`config.mk`:
```
export PLATFORM = asap7
export DESIGN_NAME = enc_scan_iter_flat
export DESIGN_NICKNAME = d
export VERILOG_FILES = /design/src/rtl/enc_scan_iter_pkg.sv /design/src/rtl/enc_scan_iter_if.sv /design/src/rtl/enc_scan_iter_prio.sv /design/src/rtl/enc_scan_iter.sv /design/src/flat_wrapper.sv
export SDC_FILE = /design/constraint.sdc
export NUM_CORES = 1
export LEC_CHECK = 0
export BUFFER_PORTS_ARGS = -buffer_cell BUFx2_ASAP7_75t_R
export CAP_MARGIN = 20
export CORE_AREA = 1.5 1.5 14.3 14.5
export CORNER = WC
export CTS_CLUSTER_SIZE = 30
export DETAILED_ROUTE_END_ITERATION = 10
export DIE_AREA = 0 0 15.8 16
export GPL_TIMING_DRIVEN = 0
export PLACE_DENSITY = 0.77
export SETUP_SLACK_MARGIN = 5.0
export SYNTH_ARGS = -nofsm -noshare
export SYNTH_HDL_FRONTEND = slang
export SYNTH_SLANG_ARGS = --single-unit
```
`constraint.sdc`:
```
# times in ps, capacitances in fF
create_clock -name clk_i -period 1515 [get_ports clk_i]
set_clock_uncertainty 5 [all_clocks]
set_input_delay 151.5 -clock clk_i [delete_from_list [all_inputs] [get_ports clk_i]]
set_output_delay 151.5 -clock clk_i [all_outputs]
set_load 2 [all_outputs]
```
`src/rtl/enc_scan_iter_pkg.sv`:
```
// Shared types and helpers for the set-bit iterator: FSM encoding and index-width helper.
package enc_pkg;

  typedef enum logic [0:0] {
    ENC_IDLE,
    ENC_SCAN
  } enc_state_t;

  localparam int ENC_MAX_W = 256;

  function automatic int enc_idx_w(input int w);
    return $clog2(w);
  endfunction

endpackage

```
`src/rtl/enc_scan_iter_if.sv`:
```
// Mask-in / index-out stream bundle for enc_scan_iter.
// Both sides are valid/ready: a transfer happens on a rising clock edge where valid and
// ready are both high; once valid is raised, the payload stays stable until that edge.
interface enc_scan_iter_if #(
  parameter int DATA_W = 64
);
  import enc_pkg::*;

  localparam int IDX_W = enc_idx_w(DATA_W);

  logic              in_valid_i;
  logic              in_ready_o;
  logic [DATA_W-1:0] in_data_i;
  logic              out_valid_o;
  logic              out_ready_i;
  logic [IDX_W-1:0]  out_index_o;
  logic [IDX_W:0]    out_seq_o;
  logic              out_last_o;
  logic              out_empty_o;

  modport slave (
    input  in_valid_i, in_data_i, out_ready_i,
    output in_ready_o, out_valid_o, out_index_o, out_seq_o, out_last_o, out_empty_o
  );

  modport master (
    output in_valid_i, in_data_i, out_ready_i,
    input  in_ready_o, out_valid_o, out_index_o, out_seq_o, out_last_o, out_empty_o
  );

endinterface

```
`src/rtl/enc_scan_iter_prio.sv`:
```
// Combinational two-level priority encoder: per-group OR and in-group index, then group select.
module enc_prio import enc_pkg::*; #(
  parameter int DATA_W    = 64,
  parameter int GRP_W     = 8,
  parameter bit LSB_FIRST = 1'b0
) (
  input  logic [DATA_W-1:0]            mask_i,
  output logic [enc_idx_w(DATA_W)-1:0] idx_o,
  output logic                         any_o
);

  localparam int IDX_W = enc_idx_w(DATA_W);
  localparam int NGRP  = DATA_W / GRP_W;

  logic             grp_any [NGRP];
  logic [IDX_W-1:0] grp_sub [NGRP];

  // Later matches overwrite earlier ones, so the scan order picks the winning end.
  always_comb begin
    for (int g = 0; g < NGRP; g++) begin
      grp_any[g] = 1'b0;
      grp_sub[g] = '0;
      for (int b = 0; b < GRP_W; b++) begin
        int bb;
        bb = LSB_FIRST ? (GRP_W - 1 - b) : b;
        if (mask_i[g*GRP_W + bb]) begin
          grp_any[g] = 1'b1;
          grp_sub[g] = IDX_W'(bb);
        end
      end
    end
  end

  always_comb begin
    any_o = 1'b0;
    idx_o = '0;
    for (int gg = 0; gg < NGRP; gg++) begin
      int g;
      g = LSB_FIRST ? (NGRP - 1 - gg) : gg;
      if (grp_any[g]) begin
        any_o = 1'b1;
        idx_o = IDX_W'(g * GRP_W) | grp_sub[g];
      end
    end
  end

endmodule

```
`src/rtl/enc_scan_iter.sv`:
```
// Set-bit iterator: accepts a mask, then emits one set-bit index per beat with seq/last/empty.
module enc_scan_iter import enc_pkg::*; #(
  parameter int DATA_W    = 64,
  parameter int GRP_W     = 8,
  parameter bit LSB_FIRST = 1'b0
) (
  input  logic            clk_i,
  input  logic            rst_n_i,
  input  logic            flush_i,
  enc_scan_iter_if.slave  bus,
  output enc_state_t      dbg_state_o
);

  localparam int IDX_W = enc_idx_w(DATA_W);
  localparam logic [IDX_W:0] CNT_ONE = 1;

  enc_state_t        state_q, state_d;
  logic [DATA_W-1:0] mask_q, mask_d;
  logic [IDX_W:0]    cnt_q, cnt_d;
  logic              out_valid_q, out_valid_d;
  logic [IDX_W-1:0]  out_index_q, out_index_d;
  logic [IDX_W:0]    out_seq_q, out_seq_d;
  logic              out_last_q, out_last_d;
  logic              out_empty_q, out_empty_d;

  logic [IDX_W-1:0]  enc_idx;
  logic              enc_any;
  logic              slot_free, accept, load, last_taken;

  enc_prio #(
    .DATA_W    (DATA_W),
    .GRP_W     (GRP_W),
    .LSB_FIRST (LSB_FIRST)
  ) u_prio (
    .mask_i (mask_q),
    .idx_o  (enc_idx),
    .any_o  (enc_any)
  );

  always_comb begin
    slot_free  = !out_valid_q || bus.out_ready_i;
    accept     = (state_q == ENC_IDLE) && bus.in_valid_i && !flush_i;
    // cnt_q == 0 with an empty mask is the zero-mask case that still owes one dummy beat.
    load       = (state_q == ENC_SCAN) && slot_free && ((mask_q != '0) || (cnt_q == '0));
    last_taken = out_valid_q && bus.out_ready_i && out_last_q;

    state_d     = state_q;
    mask_d      = mask_q;
    cnt_d       = cnt_q;
    out_valid_d = out_valid_q;
    out_index_d = out_index_q;
    out_seq_d   = out_seq_q;
    out_last_d  = out_last_q;
    out_empty_d = out_empty_q;

    if (flush_i) begin
      state_d     = ENC_IDLE;
      mask_d      = '0;
      cnt_d       = '0;
      out_valid_d = 1'b0;
      out_last_d  = 1'b0;
      out_empty_d = 1'b0;
    end else begin
      case (state_q)
        ENC_IDLE: begin
          if (accept) begin
            state_d = ENC_SCAN;
            mask_d  = bus.in_data_i;
            cnt_d   = '0;
          end
        end
        ENC_SCAN: begin
          if (last_taken) begin
            state_d     = ENC_IDLE;
            out_valid_d = 1'b0;
          end else if (load) begin
            if (enc_any) mask_d[enc_idx] = 1'b0;
            out_valid_d = 1'b1;
            out_index_d = enc_idx;
            out_seq_d   = cnt_q;
            cnt_d       = cnt_q + CNT_ONE;
            out_last_d  = (mask_d == '0);
            out_empty_d = !enc_any;
          end else if (bus.out_ready_i) begin
            out_valid_d = 1'b0;
          end
        end
        default: state_d = ENC_IDLE;
      endcase
    end
  end

  always_ff @(posedge clk_i or negedge rst_n_i) begin
    if (!rst_n_i) begin
      state_q     <= ENC_IDLE;
      mask_q      <= '0;
      cnt_q       <= '0;
      out_valid_q <= 1'b0;
      out_index_q <= '0;
      out_seq_q   <= '0;
      out_last_q  <= 1'b0;
      out_empty_q <= 1'b0;
    end else begin
      state_q     <= state_d;
      mask_q      <= mask_d;
      cnt_q       <= cnt_d;
      out_valid_q <= out_valid_d;
      out_index_q <= out_index_d;
      out_seq_q   <= out_seq_d;
      out_last_q  <= out_last_d;
      out_empty_q <= out_empty_d;
    end
  end

  assign bus.in_ready_o  = (state_q == ENC_IDLE);
  assign bus.out_valid_o = out_valid_q;
  assign bus.out_index_o = out_index_q;
  assign bus.out_seq_o   = out_seq_q;
  assign bus.out_last_o  = out_last_q;
  assign bus.out_empty_o = out_empty_q;
  assign dbg_state_o     = state_q;

endmodule
```
`src/flat_wrapper.sv`:
```
// flat-port wrapper written by rule: the top's interface ports become plain ports
module enc_scan_iter_flat import enc_pkg::*;
#(
  parameter int DATA_W    = 64,
  parameter int GRP_W     = 8,
  parameter bit LSB_FIRST = 1'b0
)
  (clk_i, rst_n_i, flush_i, dbg_state_o, bus_in_valid_i, bus_in_data_i, bus_out_ready_i, bus_in_ready_o, bus_out_valid_o, bus_out_index_o, bus_out_seq_o, bus_out_last_o, bus_out_empty_o);
  enc_scan_iter_if #(.DATA_W(DATA_W)) bus_i ();
  input  logic clk_i;
  input  logic rst_n_i;
  input  logic flush_i;
  output enc_state_t dbg_state_o;
  input wire logic [$bits(bus_i.in_valid_i)-1:0] bus_in_valid_i;
  input wire logic [$bits(bus_i.in_data_i)-1:0] bus_in_data_i;
  input wire logic [$bits(bus_i.out_ready_i)-1:0] bus_out_ready_i;
  output wire logic [$bits(bus_i.in_ready_o)-1:0] bus_in_ready_o;
  output wire logic [$bits(bus_i.out_valid_o)-1:0] bus_out_valid_o;
  output wire logic [$bits(bus_i.out_index_o)-1:0] bus_out_index_o;
  output wire logic [$bits(bus_i.out_seq_o)-1:0] bus_out_seq_o;
  output wire logic [$bits(bus_i.out_last_o)-1:0] bus_out_last_o;
  output wire logic [$bits(bus_i.out_empty_o)-1:0] bus_out_empty_o;
  assign bus_i.in_valid_i = bus_in_valid_i;
  assign bus_i.in_data_i = bus_in_data_i;
  assign bus_i.out_ready_i = bus_out_ready_i;
  assign bus_in_ready_o = bus_i.in_ready_o;
  assign bus_out_valid_o = bus_i.out_valid_o;
  assign bus_out_index_o = bus_i.out_index_o;
  assign bus_out_seq_o = bus_i.out_seq_o;
  assign bus_out_last_o = bus_i.out_last_o;
  assign bus_out_empty_o = bus_i.out_empty_o;
  enc_scan_iter #(.DATA_W(DATA_W), .GRP_W(GRP_W), .LSB_FIRST(LSB_FIRST)) u_core (.clk_i(clk_i), .rst_n_i(rst_n_i), .flush_i(flush_i), .bus(bus_i), .dbg_state_o(dbg_state_o));
endmodule
```
# Yosys cells after proc, flatten, opt, wreduce, memory -nomap -nowiden
# Index checks and enable logic that the tools add are counted.
dict set report totals {
  ff_bits 88
  in_bits 69
  output_inout_bits 18
  word_cells 212
}
dict set report op_classes {
  n_addsub 1
  magnitude_cmp 2
  eq_ne 4
  n_mux 170
  n_bitwise 5
  n_reduce_logical 22
}
# op n
set op_table {}
lappend op_table {{2-to-1 mux 64 bit} 9}
lappend op_table {{2-to-1 mux 6 bit} 29}
lappend op_table {{case mux 64 bit (2 select lines)} 1}
lappend op_table {{2-to-1 mux 1 bit} 97}
lappend op_table {{bitwise AND 64 bit} 1}
lappend op_table {{logical NOT 64 bit} 1}
lappend op_table {{inverter 64 bit} 1}
lappend op_table {{nonzero test 64 bit} 1}
lappend op_table {{2-to-1 mux 5 bit} 12}
lappend op_table {{2-to-1 mux 7 bit} 4}
lappend op_table {{2-to-1 mux 4 bit} 6}
lappend op_table {{2-to-1 mux 3 bit} 7}
lappend op_table {{case mux 7 bit (2 select lines)} 1}
lappend op_table {{adder 7 x 1 -> 7 bit, second input constant} 1}
lappend op_table {{logical AND 1 bit} 7}
lappend op_table {{logical NOT 7 bit} 1}
lappend op_table {{less-than comparator 6 x 7 -> 1 bit, second input constant} 1}
lappend op_table {{demux 1 bit (select 6 bit)} 1}
lappend op_table {{greater-or-equal comparator 6 x 1 -> 1 bit, second input constant} 1}
lappend op_table {{!= test 3 bit, second input constant} 2}
lappend op_table {{AND reduction 3 bit} 2}
lappend op_table {{2-to-1 mux 2 bit} 2}
lappend op_table {{AND reduction 4 bit} 1}
lappend op_table {{nonzero test 2 bit} 2}
lappend op_table {{other kinds (8)} 13}

# Longest topological paths before layout
# Gate-level depths: netlist (run 1).
dict set report logic_depth {
  depth_word 32
  mapped_depth 14
  depth_no_buf 11
}

# Modules after synthesis
# From an unflattened synthesis (run 1), not the netlist that was laid out.
dict set report hier_totals {
  cells_unflattened 802
  area_unflattened_um2 94.624
}
# mod n_inst cells_per_inst area_each_um2 seq_area_each_um2
set by_module_without_submodules {}
lappend by_module_without_submodules {enc_scan_iter 1 666 82.756 33.359}
lappend by_module_without_submodules {enc_prio 1 136 11.868 0.000}

# Least setup slack after synthesis (run 1)
# Ideal clock, no wire load.
dict set report synth_path {
  path_kind {reg2reg}
  start {reg u_core.mask_q[52]}
  end {reg u_core.out_last_q, in the netlist u_core.bus.out_last_o}
  setup_time_ps 33.0
  arrival_ps 733.8
  t_required_ps 1477.0
  setup_slack_ps 743.2
  stages_incl_launch_ff 14
  n_path_buf 2
  period_less_slack_ps 771.8
  path_cell_list {DFFASRHQNx1 > AND4x2 > AND5x2 > NOR2x2 > OA211x2 > BUFx6f > AOI211x1 > AND3x4 > AO21x1 > AND4x1 > AND5x1 > AND5x1 > AO32x1 > BUFx3}
}
dict set report synth_via {
  elab_chain_cells 22
  elab_cells_between_ends 34
  cone_classes {2 x order compare; 23 x mux; 2 x bitwise; 7 x reduce/logical}
}
# item line_no
set synth_rtl {}
lappend synth_rtl {{from (decl)} enc_scan_iter.sv:18} ;# logic [DATA_W-1:0] mask_q, mask_d;
lappend synth_rtl {{from (signal assigned)} enc_scan_iter.sv:105} ;# mask_q <= mask_d;
lappend synth_rtl {{2-to-1 mux 4 bit / 2-to-1 mux 1 bit (equally long branches) (4 in a row)} enc_scan_iter_prio.sv:26} ;# if (mask_i[g*GRP_W + bb]) begin
lappend synth_rtl {{2-to-1 mux 6 bit (2 in a row)} enc_scan_iter_prio.sv:40} ;# if (grp_any[g]) begin
lappend synth_rtl {{less-than comparator 6 x 7 -> 1 bit (implied by the code) / greater-or-equal comparator 6 x 1 -> 1 bit (equally long branches)} enc_scan_iter.sv:77} ;# if (enc_any) mask_d[enc_idx] = 1'b0;
lappend synth_rtl {{logical AND 1 bit (implied by the code)} enc_scan_iter.sv:77}
lappend synth_rtl {{2-to-1 mux 1 bit (implied by the code)} enc_scan_iter.sv:77}
lappend synth_rtl {{demux 1 bit (select 6 bit)} enc_scan_iter.sv:77}
lappend synth_rtl {{inverter 64 bit (no source line)} -}
lappend synth_rtl {{bitwise AND 64 bit (no source line)} -}
lappend synth_rtl {{[2 not listed]} -}
lappend synth_rtl {{2-to-1 mux 64 bit} enc_scan_iter.sv:73} ;# if (last_taken) begin
lappend synth_rtl {{2-to-1 mux 64 bit} enc_scan_iter.sv:64} ;# case (state_q)
lappend synth_rtl {{2-to-1 mux 64 bit} enc_scan_iter.sv:56} ;# if (flush_i) begin
lappend synth_rtl {{logical NOT 64 bit} enc_scan_iter.sv:82} ;# out_last_d = (mask_d == '0);
lappend synth_rtl {{2-to-1 mux 1 bit} enc_scan_iter.sv:76} ;# end else if (load) begin
lappend synth_rtl {{2-to-1 mux 1 bit} enc_scan_iter.sv:73}
lappend synth_rtl {{2-to-1 mux 1 bit} enc_scan_iter.sv:64}
lappend synth_rtl {{2-to-1 mux 1 bit} enc_scan_iter.sv:56}
lappend synth_rtl {{to (signal assigned)} enc_scan_iter.sv:110} ;# out_last_q <= out_last_d;
lappend synth_rtl {{to (decl)} enc_scan_iter.sv:23} ;# logic out_last_q, out_last_d;
# Several ways; a longest one is shown, not always the timed one. The select of a mux whose other input is x is not followed.
# A chain may end at the register's enable or synchronous reset.

# Worst setup path in the final report (run 1)
# Ends and elaborated chain as after synthesis.

==> flow_summary.ini, run 1 <==
[worst_setup_path]
arrival_ps = 948
slowest_stage = DFFASRHQNx1
cp-start-kind = flop
r2r_slack_ps = 632
end_kind = flop
path_cells = AND4x2, AND5x2, AND2x2, OA211x2, OR2x2, AND2x2, BUFx2, BUFx2, AO21x1, AND4x1, AND5x1, AO32x1, BUFx3
path_class = reg -> reg
cpPeakStageDelay_ps = 124
cp_max_fo = 10
required_ps = 1580
crit_family = simple AND/OR/NAND/NOR gates
critPathBufInv = 3

[global_route]
grt.overflow.total = 0
grt_max_degree = 35
grt_usage = 0.113
grt_pass1_wl_mm = 3.60
grt_pass1_vias = 6626

[final_layout]
area_delta_synth_final_pct = 17.3
drive_above_1_share = 0.316
final_net_count = 925
final_cells = 955
antennaDiodeCount = 0
fill_cells = 901
utilization = 0.643

[die]
io_pins = 87
rows = 47
die_h_um = 16
die_area_um2 = 253
core_area_um2 = 162
start_util = 0.548
fp.dieW_um = 15.8

[yosys]
syn_inst = 671
synthesis.area_um2 = 88.6
synth.ff_latch_count = 88
ys.flop_type = DFFASRHQNx1
yosysWarnings = 1
syn_area_per_cell_um2 = 0.132
synthArstFlopShare = 1.00
yosysTopAreaCellShare = 0.376
synth_area_leader_cell = DFFASRHQNx1
ys_types = 36
synth.area.top_cells = DFFASRHQNx1, AO21x1, AOI21x1, NAND2x1, OA21x2
yosysSeqAreaShare = 0.376

[power]
power.density_mw_per_mm2 = 1620
swShare = 0.424
p_clk_frac = 0.194
internal_power_mw = 0.0962
vdd.ir_drop.worst_uv = 541
power_frac_seq = 0.337
combinationalPowerShare = 0.469
p_switching_mw = 0.0716
leakage_nw = 1030

[route]
dr.pass1.iters = 4
drt_iter0_markers = 187
wl_per_cell_um = 2.52
drc = 0
wl_mm = 2.41
ant_nets = 0
viasPerCell = 7.93
num_vias = 7571

[cts]
cts_max_level = 3
clkSlewWorstSetupHoldPaths_ps = 43
cts.sinks = 88
insertion_delay_ps = 99
hold_buffers = 0
ctsResizeCount = 0
cts_max_path_buffers = 2
cts_inserted_buffers = 9
clock-root-buffer = BUFx4
tritoncts = built
cts_setup_buffers = 0

[timing]
whs_ps = 57.8
max_slew_margin = 0.488
rsz0062_at_grt = false
slew_violations = 0
worstMarginPinSlew_ps = 164
timing.fmax_mhz = 1130
finalSetupViolations = 0
timing.final.crit_share = 0.583
period_minus_slack_ps = 883
fin_tns_setup_ps = 0
hold_violations = 0

[place]
gp_congestion = 0.612
port_buffers = 85
placed_cells = 939
dp_hpwl_mm = 1.90

[outcome]
status = completed

[hold_path]
hold_path.class = in -> async

[flow_run]
cap_viol_max_count = 0
==> worst paths after layout <==
kind	startpoint	to	cells past startpoint
max in group asynchronous	rst_n_i	u_core.mask_q[18]$_DFFE_PN0P_	2
min reg2reg	u_core.bus.out_index_o[4]$_DFFE_PN0P_	u_core.bus.out_index_o[4]$_DFFE_PN0P_	1
min	rst_n_i	u_core.bus.out_seq_o[6]$_DFFE_PN0P_	1
min in group clk_i	bus_in_data_i[6]	u_core.mask_q[6]$_DFFE_PN0P_	2
max reg2reg	u_core.mask_q[52]$_DFFE_PN0P_	u_core.bus.out_last_o$_DFFE_PN0P_	13
max	u_core.mask_q[52]$_DFFE_PN0P_	u_core.bus.out_last_o$_DFFE_PN0P_	13
==> state kept, by name, summed over array words and instances (netlist names) <==
name                    cells
u_core.mask_q              64
u_core.bus.out_seq_o        7
u_core.cnt_q                7
u_core.bus.out_index_o      6
u_core.bus.out_empty_o      1
u_core.bus.out_last_o       1
u_core.bus.out_valid_o      1
u_core.dbg_state_o          1
==> logic make-up after synthesis <==
group	Yosys count	synth area share
flip-flops	88	0.376
AO/OA/AOI/OAI	290	0.353
XOR/XNOR	1	0.00181
AND/OR/NAND/NOR	184	0.197
buffers and inverters	106	0.0694
adder cells (fa/ha/maj)	1	0.00148
other	1	0.000493
==> stage by stage <==
stage	power [mW]	setup slack [ps]	area [µm²]
after floorplan	0.117	743	92.5
after global placement	0.134	666	101
after detailed placement	0.136	666	102
after CTS	0.168	653	104
after global routing	0.174	629	104
final	0.169	632	104
==> per-layer routing <==
metal	wire length, µm	vias to the layer above	global-route usage
M1	-	2700	-
M2	779	4102	0.258
M3	1190	682	0.230
M4	361	87	0.0332
M5	80	0	0.0306
M6	0	0	0
M7	0	-	0
==> worst reg2reg max path: stages, from the launching register on <==
cell and delay, ps:
DFFASRHQNx1 124, AND4x2 76, AND5x2 91, AND2x2 53, OA211x2 46, OR2x2 44, AND2x2 51, BUFx2 62
BUFx2 77, AO21x1 48, AND4x1 48, AND5x1 59, AO32x1 45, BUFx3 28
==> power by group through the flow <==
stage	Combinational, mW	Clock, mW	Sequential (mW)
floorplan	0.0605	0	0.0564
global placement	0.0765	0	0.0577
detailed placement	0.0776	0	0.0580
CTS	0.0779	0.0330	0.0567
global route	0.0819	0.0346	0.0574
finish	0.0792	0.0327	0.0569
==> cells in the final DEF (no fill, tap or decap), types with 21 or more instances in the layout <==
cell / netlist / layout
OA21x2: 37 / 37
AND4x1: 25 / 25
NAND2x1: 52 / 52
INVx1: 61 / 61
AND2x2: 37 / 37
OA211x2: 21 / 21
BUFx2: 41 / 125
AO21x1: 121 / 121
AND3x1: 26 / 26
AOI21x1: 47 / 47
DFFASRHQNx1: 88 / 88
TIEHIx1: 1 / 88
==> cell type report <==
class | instances | area (µm²) | area share
plain buffers | 45 | 3.48 | 0.0335
clock buffers | 11 | 1.27 | 0.0122
clock inverters | 5 | 0.671 | 0.00645
inverters | 61 | 2.67 | 0.0257
multi-input cells | 476 | 49.1 | 0.472
flip-flops and latches | 88 | 33.4 | 0.321
well taps | 94 | 2.74 | 0.0264
tie cells | 88 | 3.85 | 0.0370
repair buffers | 87 | 6.87 | 0.0660
==> cell usage after synthesis (12+ instances only) <==
| cell | count |
|---|---|
| AO221x1 | 12 |
| AO21x1 | 121 |
| NAND2x1 | 52 |
| AND2x2 | 37 |
| OAI22x1 | 13 |
| AND3x1 | 26 |
| OAI21x1 | 16 |
| BUFx2 | 41 |
| DFFASRHQNx1 | 88 |
| AND4x1 | 25 |
| AOI21x1 | 47 |
| INVx1 | 61 |
| OA211x2 | 21 |
| OA21x2 | 37 |
No activity file was read; power rests on OpenSTA's default activity.
==> run 2: changes to the inputs <==
CORE_AREA = 1.5 1.5 14.5 14.7   (was 1.5 1.5 14.3 14.5)
DIE_AREA = 0 0 16 16.2   (was 0 0 15.8 16)
PLACE_DENSITY = 0.78   (was 0.77)
clock period = 730 ps   (was 1515 ps; I/O delays follow)
==> run 2 against run 1 <==
Compared with the run above:
- the flow now finishes with violations (setup timing)
- clock power is 110% higher
- worst hold slack worse by 49 ps
- power is 130% higher
- largest power group unchanged
==> flow_summary.ini, run 2 (synthesized netlist as in run 1, its figures left out) <==
[timing]
rsz0062_at_grt = true
timing.final.crit_share = 1.00
hold_violations = 0
finalSetupViolations = 1
final.setup.worst_slack_ps = -2.62
slew_violations = 0
worstMarginPinSlew_ps = 125
max_slew_margin = 0.610
timing.fmax_mhz = 1360
period_minus_slack_ps = 733

[power]
power_frac_seq = 0.300
internal_power_mw = 0.223
swShare = 0.415
p_clk_frac = 0.182
p_total_mw = 0.382
combinationalPowerShare = 0.518
vdd.ir_drop.worst_uv = 1090
power.density_mw_per_mm2 = 3360
leakage_nw = 1200
p_switching_mw = 0.159

[route]
num_vias = 8122
wl_m4_um = 391
dr_wl_m3_mm = 1.24
ant_nets = 0
wl_mm = 2.56
dr.pass1.iters = 4
drt_iter0_markers = 245
wl_m2_um = 823
drc = 0
wl_per_cell_um = 2.42
viasPerCell = 7.68

[final_layout]
fill_cells = 871
largest_reg_flops = 64
final_net_count = 1025
antennaDiodeCount = 0
layout_common_cells = BUFx2, AO21x1, DFFASRHQNx1, TIEHIx1, INVx1
final_cells = 1057
area_delta_synth_final_pct = 28.5
drive_above_1_share = 0.407
final_common_cell = BUFx2
regMostFlops = u_core.mask_q
fin_area_um2 = 114
utilization = 0.678

[cts]
cts_max_path_buffers = 2
clkSlewWorstSetupHoldPaths_ps = 45
insertion_delay_ps = 100
cts_inserted_buffers = 9
tritoncts = built
cts_max_level = 3
clock-root-buffer = BUFx4
cts.sinks = 88

[worst_setup_path]
arrival_ps = 796
path_cells = AND4x2, AND5x2, NOR2x2, OA211x2, AOI211x1, BUFx6f, AND2x4, BUFx12f, AND2x4, AO21x1, AND4x1, AND5x1, AO32x1
reg2reg_depth = 13
slowest_stage = DFFASRHQNx1
path_class = reg -> reg
required_ps = 794
crit_top_cell = AND2x4
end_kind = flop
cp_max_fo = 8
cpPeakStageDelay_ps = 109
cp-start-kind = flop

[flow_run]
cap_viol_max_count = 0

[die]
core_area_um2 = 168
start_util = 0.528
die_h_um = 16.2
die_area_um2 = 259
fp.dieW_um = 16
io_pins = 87
rows = 48

[global_route]
grt_pass1_vias = 7329
grt_max_degree = 41
grt_usage = 0.116
grt_pass1_wl_mm = 3.88
grt.overflow.total = 0

[outcome]
failed_checks = setup timing
status = finished with violations

[place]
placed_cells = 941
placed_cell_area_um2 = 102
port_buffers = 85
gp_congestion = 0.615
dp_hpwl_mm = 1.89

[hold_path]
hold_path.class = in -> reg
min_path_cells = 2
==> run 2: cell types whose count changed in the layout (fill, tap and decap cells not counted), sizes merged <==
cell  previous run  this run
BUF            143       243
==> run 2: path summary, 6_finish.rpt <==
kind	endpoint	from	slack, ps
setup / recovery	u_core.bus.out_last_o$_DFFE_PN0P_	u_core.mask_q[55]$_DFFE_PN0P_	-3
hold / removal	u_core.bus.out_valid_o$_DFFE_PN0P_	flush_i	8
setup reg to reg	u_core.bus.out_last_o$_DFFE_PN0P_	u_core.mask_q[55]$_DFFE_PN0P_	-3
hold reg to reg	u_core.bus.out_index_o[3]$_DFFE_PN0P_	u_core.bus.out_index_o[3]$_DFFE_PN0P_	79
max in group asynchronous	u_core.mask_q[4]$_DFFE_PN0P_	rst_n_i	602
min in group asynchronous	u_core.bus.out_seq_o[1]$_DFFE_PN0P_	rst_n_i	20
==> run 2: metal layers <==
layer | up-vias | global-route usage | share of wire
M1 | 2900 | - | -
M2 | 4316 | 0.260 | 0.32
M3 | 813 | 0.235 | 0.48
M4 | 93 | 0.0353 | 0.15
M5 | 0 | 0.0371 | 0.039
M6 | 0 | 0 | 0
M7 | - | 0 | 0
==> run 2: final cells by class <==
| class | count | area, µm² | share of cell area |
|---|---|---|---|
| multi-input cells | 476 | 50.6 | 0.444 |
| flip-flops and latches | 88 | 33.4 | 0.293 |
| repair buffers | 189 | 14.8 | 0.130 |
| plain buffers | 43 | 3.88 | 0.0341 |
| tie cells | 88 | 3.85 | 0.0338 |
| well taps | 96 | 2.80 | 0.0246 |
| inverters | 61 | 2.67 | 0.0234 |
| clock buffers | 11 | 1.30 | 0.0114 |
| clock inverters | 5 | 0.656 | 0.00576 |
==> run 2: power groups by stage <==
stage	Combinational (mW)	Clock [mW]	Sequential [mW]
after floorplan	0.126	0	0.117
after global placement	0.158	0	0.120
after detailed placement	0.161	0	0.120
after CTS	0.187	0.0693	0.115
after global routing	0.204	0.0733	0.116
final	0.198	0.0695	0.115
==> run 2: repair_timing <==
action | CTS | global route
setup endpoints to repair | 41 | 25
setup buffers | 38 | 26
pin swaps | 10 | 12
cloned | 1 | 0
resized for setup | 32 | 16
endpoints found under the hold margin | 56 | 0
hold buffers | 37 | 0
==> run 2: metrics by stage <==
stage	setup TNS (ps)	hold slack, ps	setup slack [ps]
2_1_floorplan	-22.8	39.8	-22.8
3_3_place_gp	-763	78.8	-99.9
3_5_place_dp	-780	80.0	-101
4_1_cts	-14.0	3.23	-14.0
5_1_grt	-11.2	4.32	-11.2
6_report	-2.62	8.48	-2.62
==> run 2: critical path, delay by kind of cell, from the launching register on <==
family | cells | cell delay [ps]
AND/OR/NAND/NOR | 7 | 344
AO/OA/AOI/OAI | 4 | 167
flip-flops | 1 | 109
buffers and inverters | 2 | 70
==> run 3: changes to the inputs <==
CELL_PAD_IN_SITES_DETAIL_PLACEMENT = 1   (was default)
CELL_PAD_IN_SITES_GLOBAL_PLACEMENT = 1   (was default)
CORE_AREA = 1.5 1.5 16.2 16.4   (was 1.5 1.5 14.5 14.7)
DIE_AREA = 0 0 17.7 17.9   (was 0 0 16 16.2)
PLACE_DENSITY = default   (was 0.78)
PLACE_DENSITY_LB_ADDON = 0.1   (was default)
==> run 3 against run 2 <==
Compared with the run above:
- the run now ends clean
- core utilization decreased by 14 points
- worst hold slack improved by 4.2 ps
- sequential power about the same
- critical endpoint unchanged
- clock-buffer cell count decreased by 2
==> flow_summary.ini, run 3 (synthesized netlist as in run 1, its figures left out) <==
[outcome]
status = completed

[route]
wl_per_cell_um = 2.67
wl_mm = 2.88
dr_wl_m3_mm = 1.45
top_layer = M6
num_vias = 8042
drc = 0
wl_m2_mm = 1.03
viasPerCell = 7.44
wl_m4_um = 306
drt_iter0_markers = 160
dr.pass1.iters = 4
ant_nets = 0

[cts]
clkSlewWorstSetupHoldPaths_ps = 50
cts.sinks = 88
cts_inserted_buffers = 9
cts_max_path_buffers = 2
clock-root-buffer = BUFx4
tritoncts = built
cts_max_level = 3
insertion_delay_ps = 101

[worst_setup_path]
path_depth = 15
required_ps = 799
crit_top_cell = BUFx6f
critPathBufInv = 4
cp_max_fo = 6
arrival_ps = 796
path_class = reg -> reg
r2r_slack_ps = 3
slowest_stage = DFFASRHQNx1
reg2reg_depth = 15
cp-start-kind = flop
path_cells = AND4x2, AND5x2, BUFx6f, NAND2x2, AOI211x1, AOI211x1, BUFx6f, NAND2x2, BUFx6f, BUFx6f, AO31x2, OA211x2, AND4x1, AND5x1, AO32x1
end_kind = flop
cpPeakStageDelay_ps = 103
crit_family = simple AND/OR/NAND/NOR gates

[timing]
rsz0062_at_grt = true
period_minus_slack_ps = 727
hold_violations = 0
max_slew_margin = 0.639
finalSetupViolations = 0
slew_violations = 0
timing.fmax_mhz = 1380
worstMarginPinSlew_ps = 116
timing.final.crit_share = 0.996

[power]
leakage_nw = 1210
vdd.ir_drop.worst_uv = 1190
power.density_mw_per_mm2 = 3340

[die]
io_pins = 87
core_area_um2 = 214
start_util = 0.414
die_h_um = 17.9
fp.dieW_um = 17.7
rows = 54
die_area_um2 = 317

[final_layout]
drive_above_1_share = 0.412
regArea_um2 = 33.4
largest_reg_flops = 64
final_common_cell = BUFx2
antennaDiodeCount = 0
multi_input_comb_area_um2 = 50.7
final_net_count = 1037
fill_cells = 1608
utilization = 0.538
final_cells = 1081
area_delta_synth_final_pct = 29.9
layout_common_cells = BUFx2, AO21x1, DFFASRHQNx1, TIEHIx1, INVx1
regMostFlops = u_core.mask_q

[place]
placed_cells = 953
gp_congestion = 0.622
port_buffers = 85
dp_hpwl_mm = 2.12

[global_route]
grt_pass1_vias = 7506
grt.overflow.total = 0
grt_pass1_wl_mm = 4.27
grt_max_degree = 40
grt_usage = 0.107

[flow_run]
cap_viol_max_count = 0

[hold_path]
hold_path.class = in -> reg
min_path_cells = 4
run 3: report_power, final:
part / internal [mW] / leakage (nW) / total, mW / switching (mW)
sequential: 0.100 / 186 / 0.113 / 0.0132
clock: 0.0230 / 27.9 / 0.0690 / 0.0460
combinational: 0.0944 / 998 / 0.203 / 0.107
total: 0.217 / 1210 / 0.385 / 0.166
run 3: layer usage:
layer	track usage	vias to the layer above
M6	0	0
M3	0.226	550
M1	-	2924
M5	0.0287	3
M7	0.000357	-
M4	0.0303	70
M2	0.236	4495
run 3: what timing repair did:
item                                    4_1_cts  5_1_grt
hold buffers                                 37        1
hold endpoints to repair                     48        1
endpoints found under the setup margin       58       21
pin swaps                                     9       16
resized for setup                            34       14
setup buffers                                55       20
gates cloned                                  1        0
run 3: per-stage QoR:
step                      setup WS (ps)  TNS, ps  hold WS [ps]  total power [mW]  area [µm²]
after global routing              -3.02    -3.02          3.74             0.397         115
final                              3.11        0          12.7             0.385         115
after detailed placement           -117    -1279          80.7             0.285         103
after global placement             -116    -1202          78.8             0.282         102
after floorplan                   -22.8    -22.8          39.8             0.242        92.6
after CTS                          7.30        0          6.75             0.376         113
run 3: tightest hold or removal path, cell delays in order:
cell and delay (ps):
BUFx2 23, NAND2x1 14, OA21x2 27, OAI22x1 12
run 3: layout make-up:
cell class	instances	share of cell area
tie cells	88	0.0334
well taps	108	0.0273
flip-flops and latches	88	0.290
inverters	61	0.0232
multi-input cells	476	0.440
clock buffers	9	0.00797
repair buffers	201	0.136
plain buffers	43	0.0323
clock inverters	7	0.0103
run 3: worst paths after layout:
path | start | endpoint
worst min register to register | u_core.bus.out_seq_o[0]$_DFFE_PN0P_ | u_core.bus.out_seq_o[0]$_DFFE_PN0P_
worst min-delay path | bus_in_data_i[60] | u_core.mask_q[60]$_DFFE_PN0P_
min in group asynchronous | rst_n_i | u_core.bus.out_index_o[0]$_DFFE_PN0P_
worst max register to register | u_core.mask_q[52]$_DFFE_PN0P_ | u_core.bus.out_last_o$_DFFE_PN0P_
max in group asynchronous | rst_n_i | u_core.mask_q[34]$_DFFE_PN0P_
worst max-delay path | u_core.mask_q[52]$_DFFE_PN0P_ | u_core.bus.out_last_o$_DFFE_PN0P_
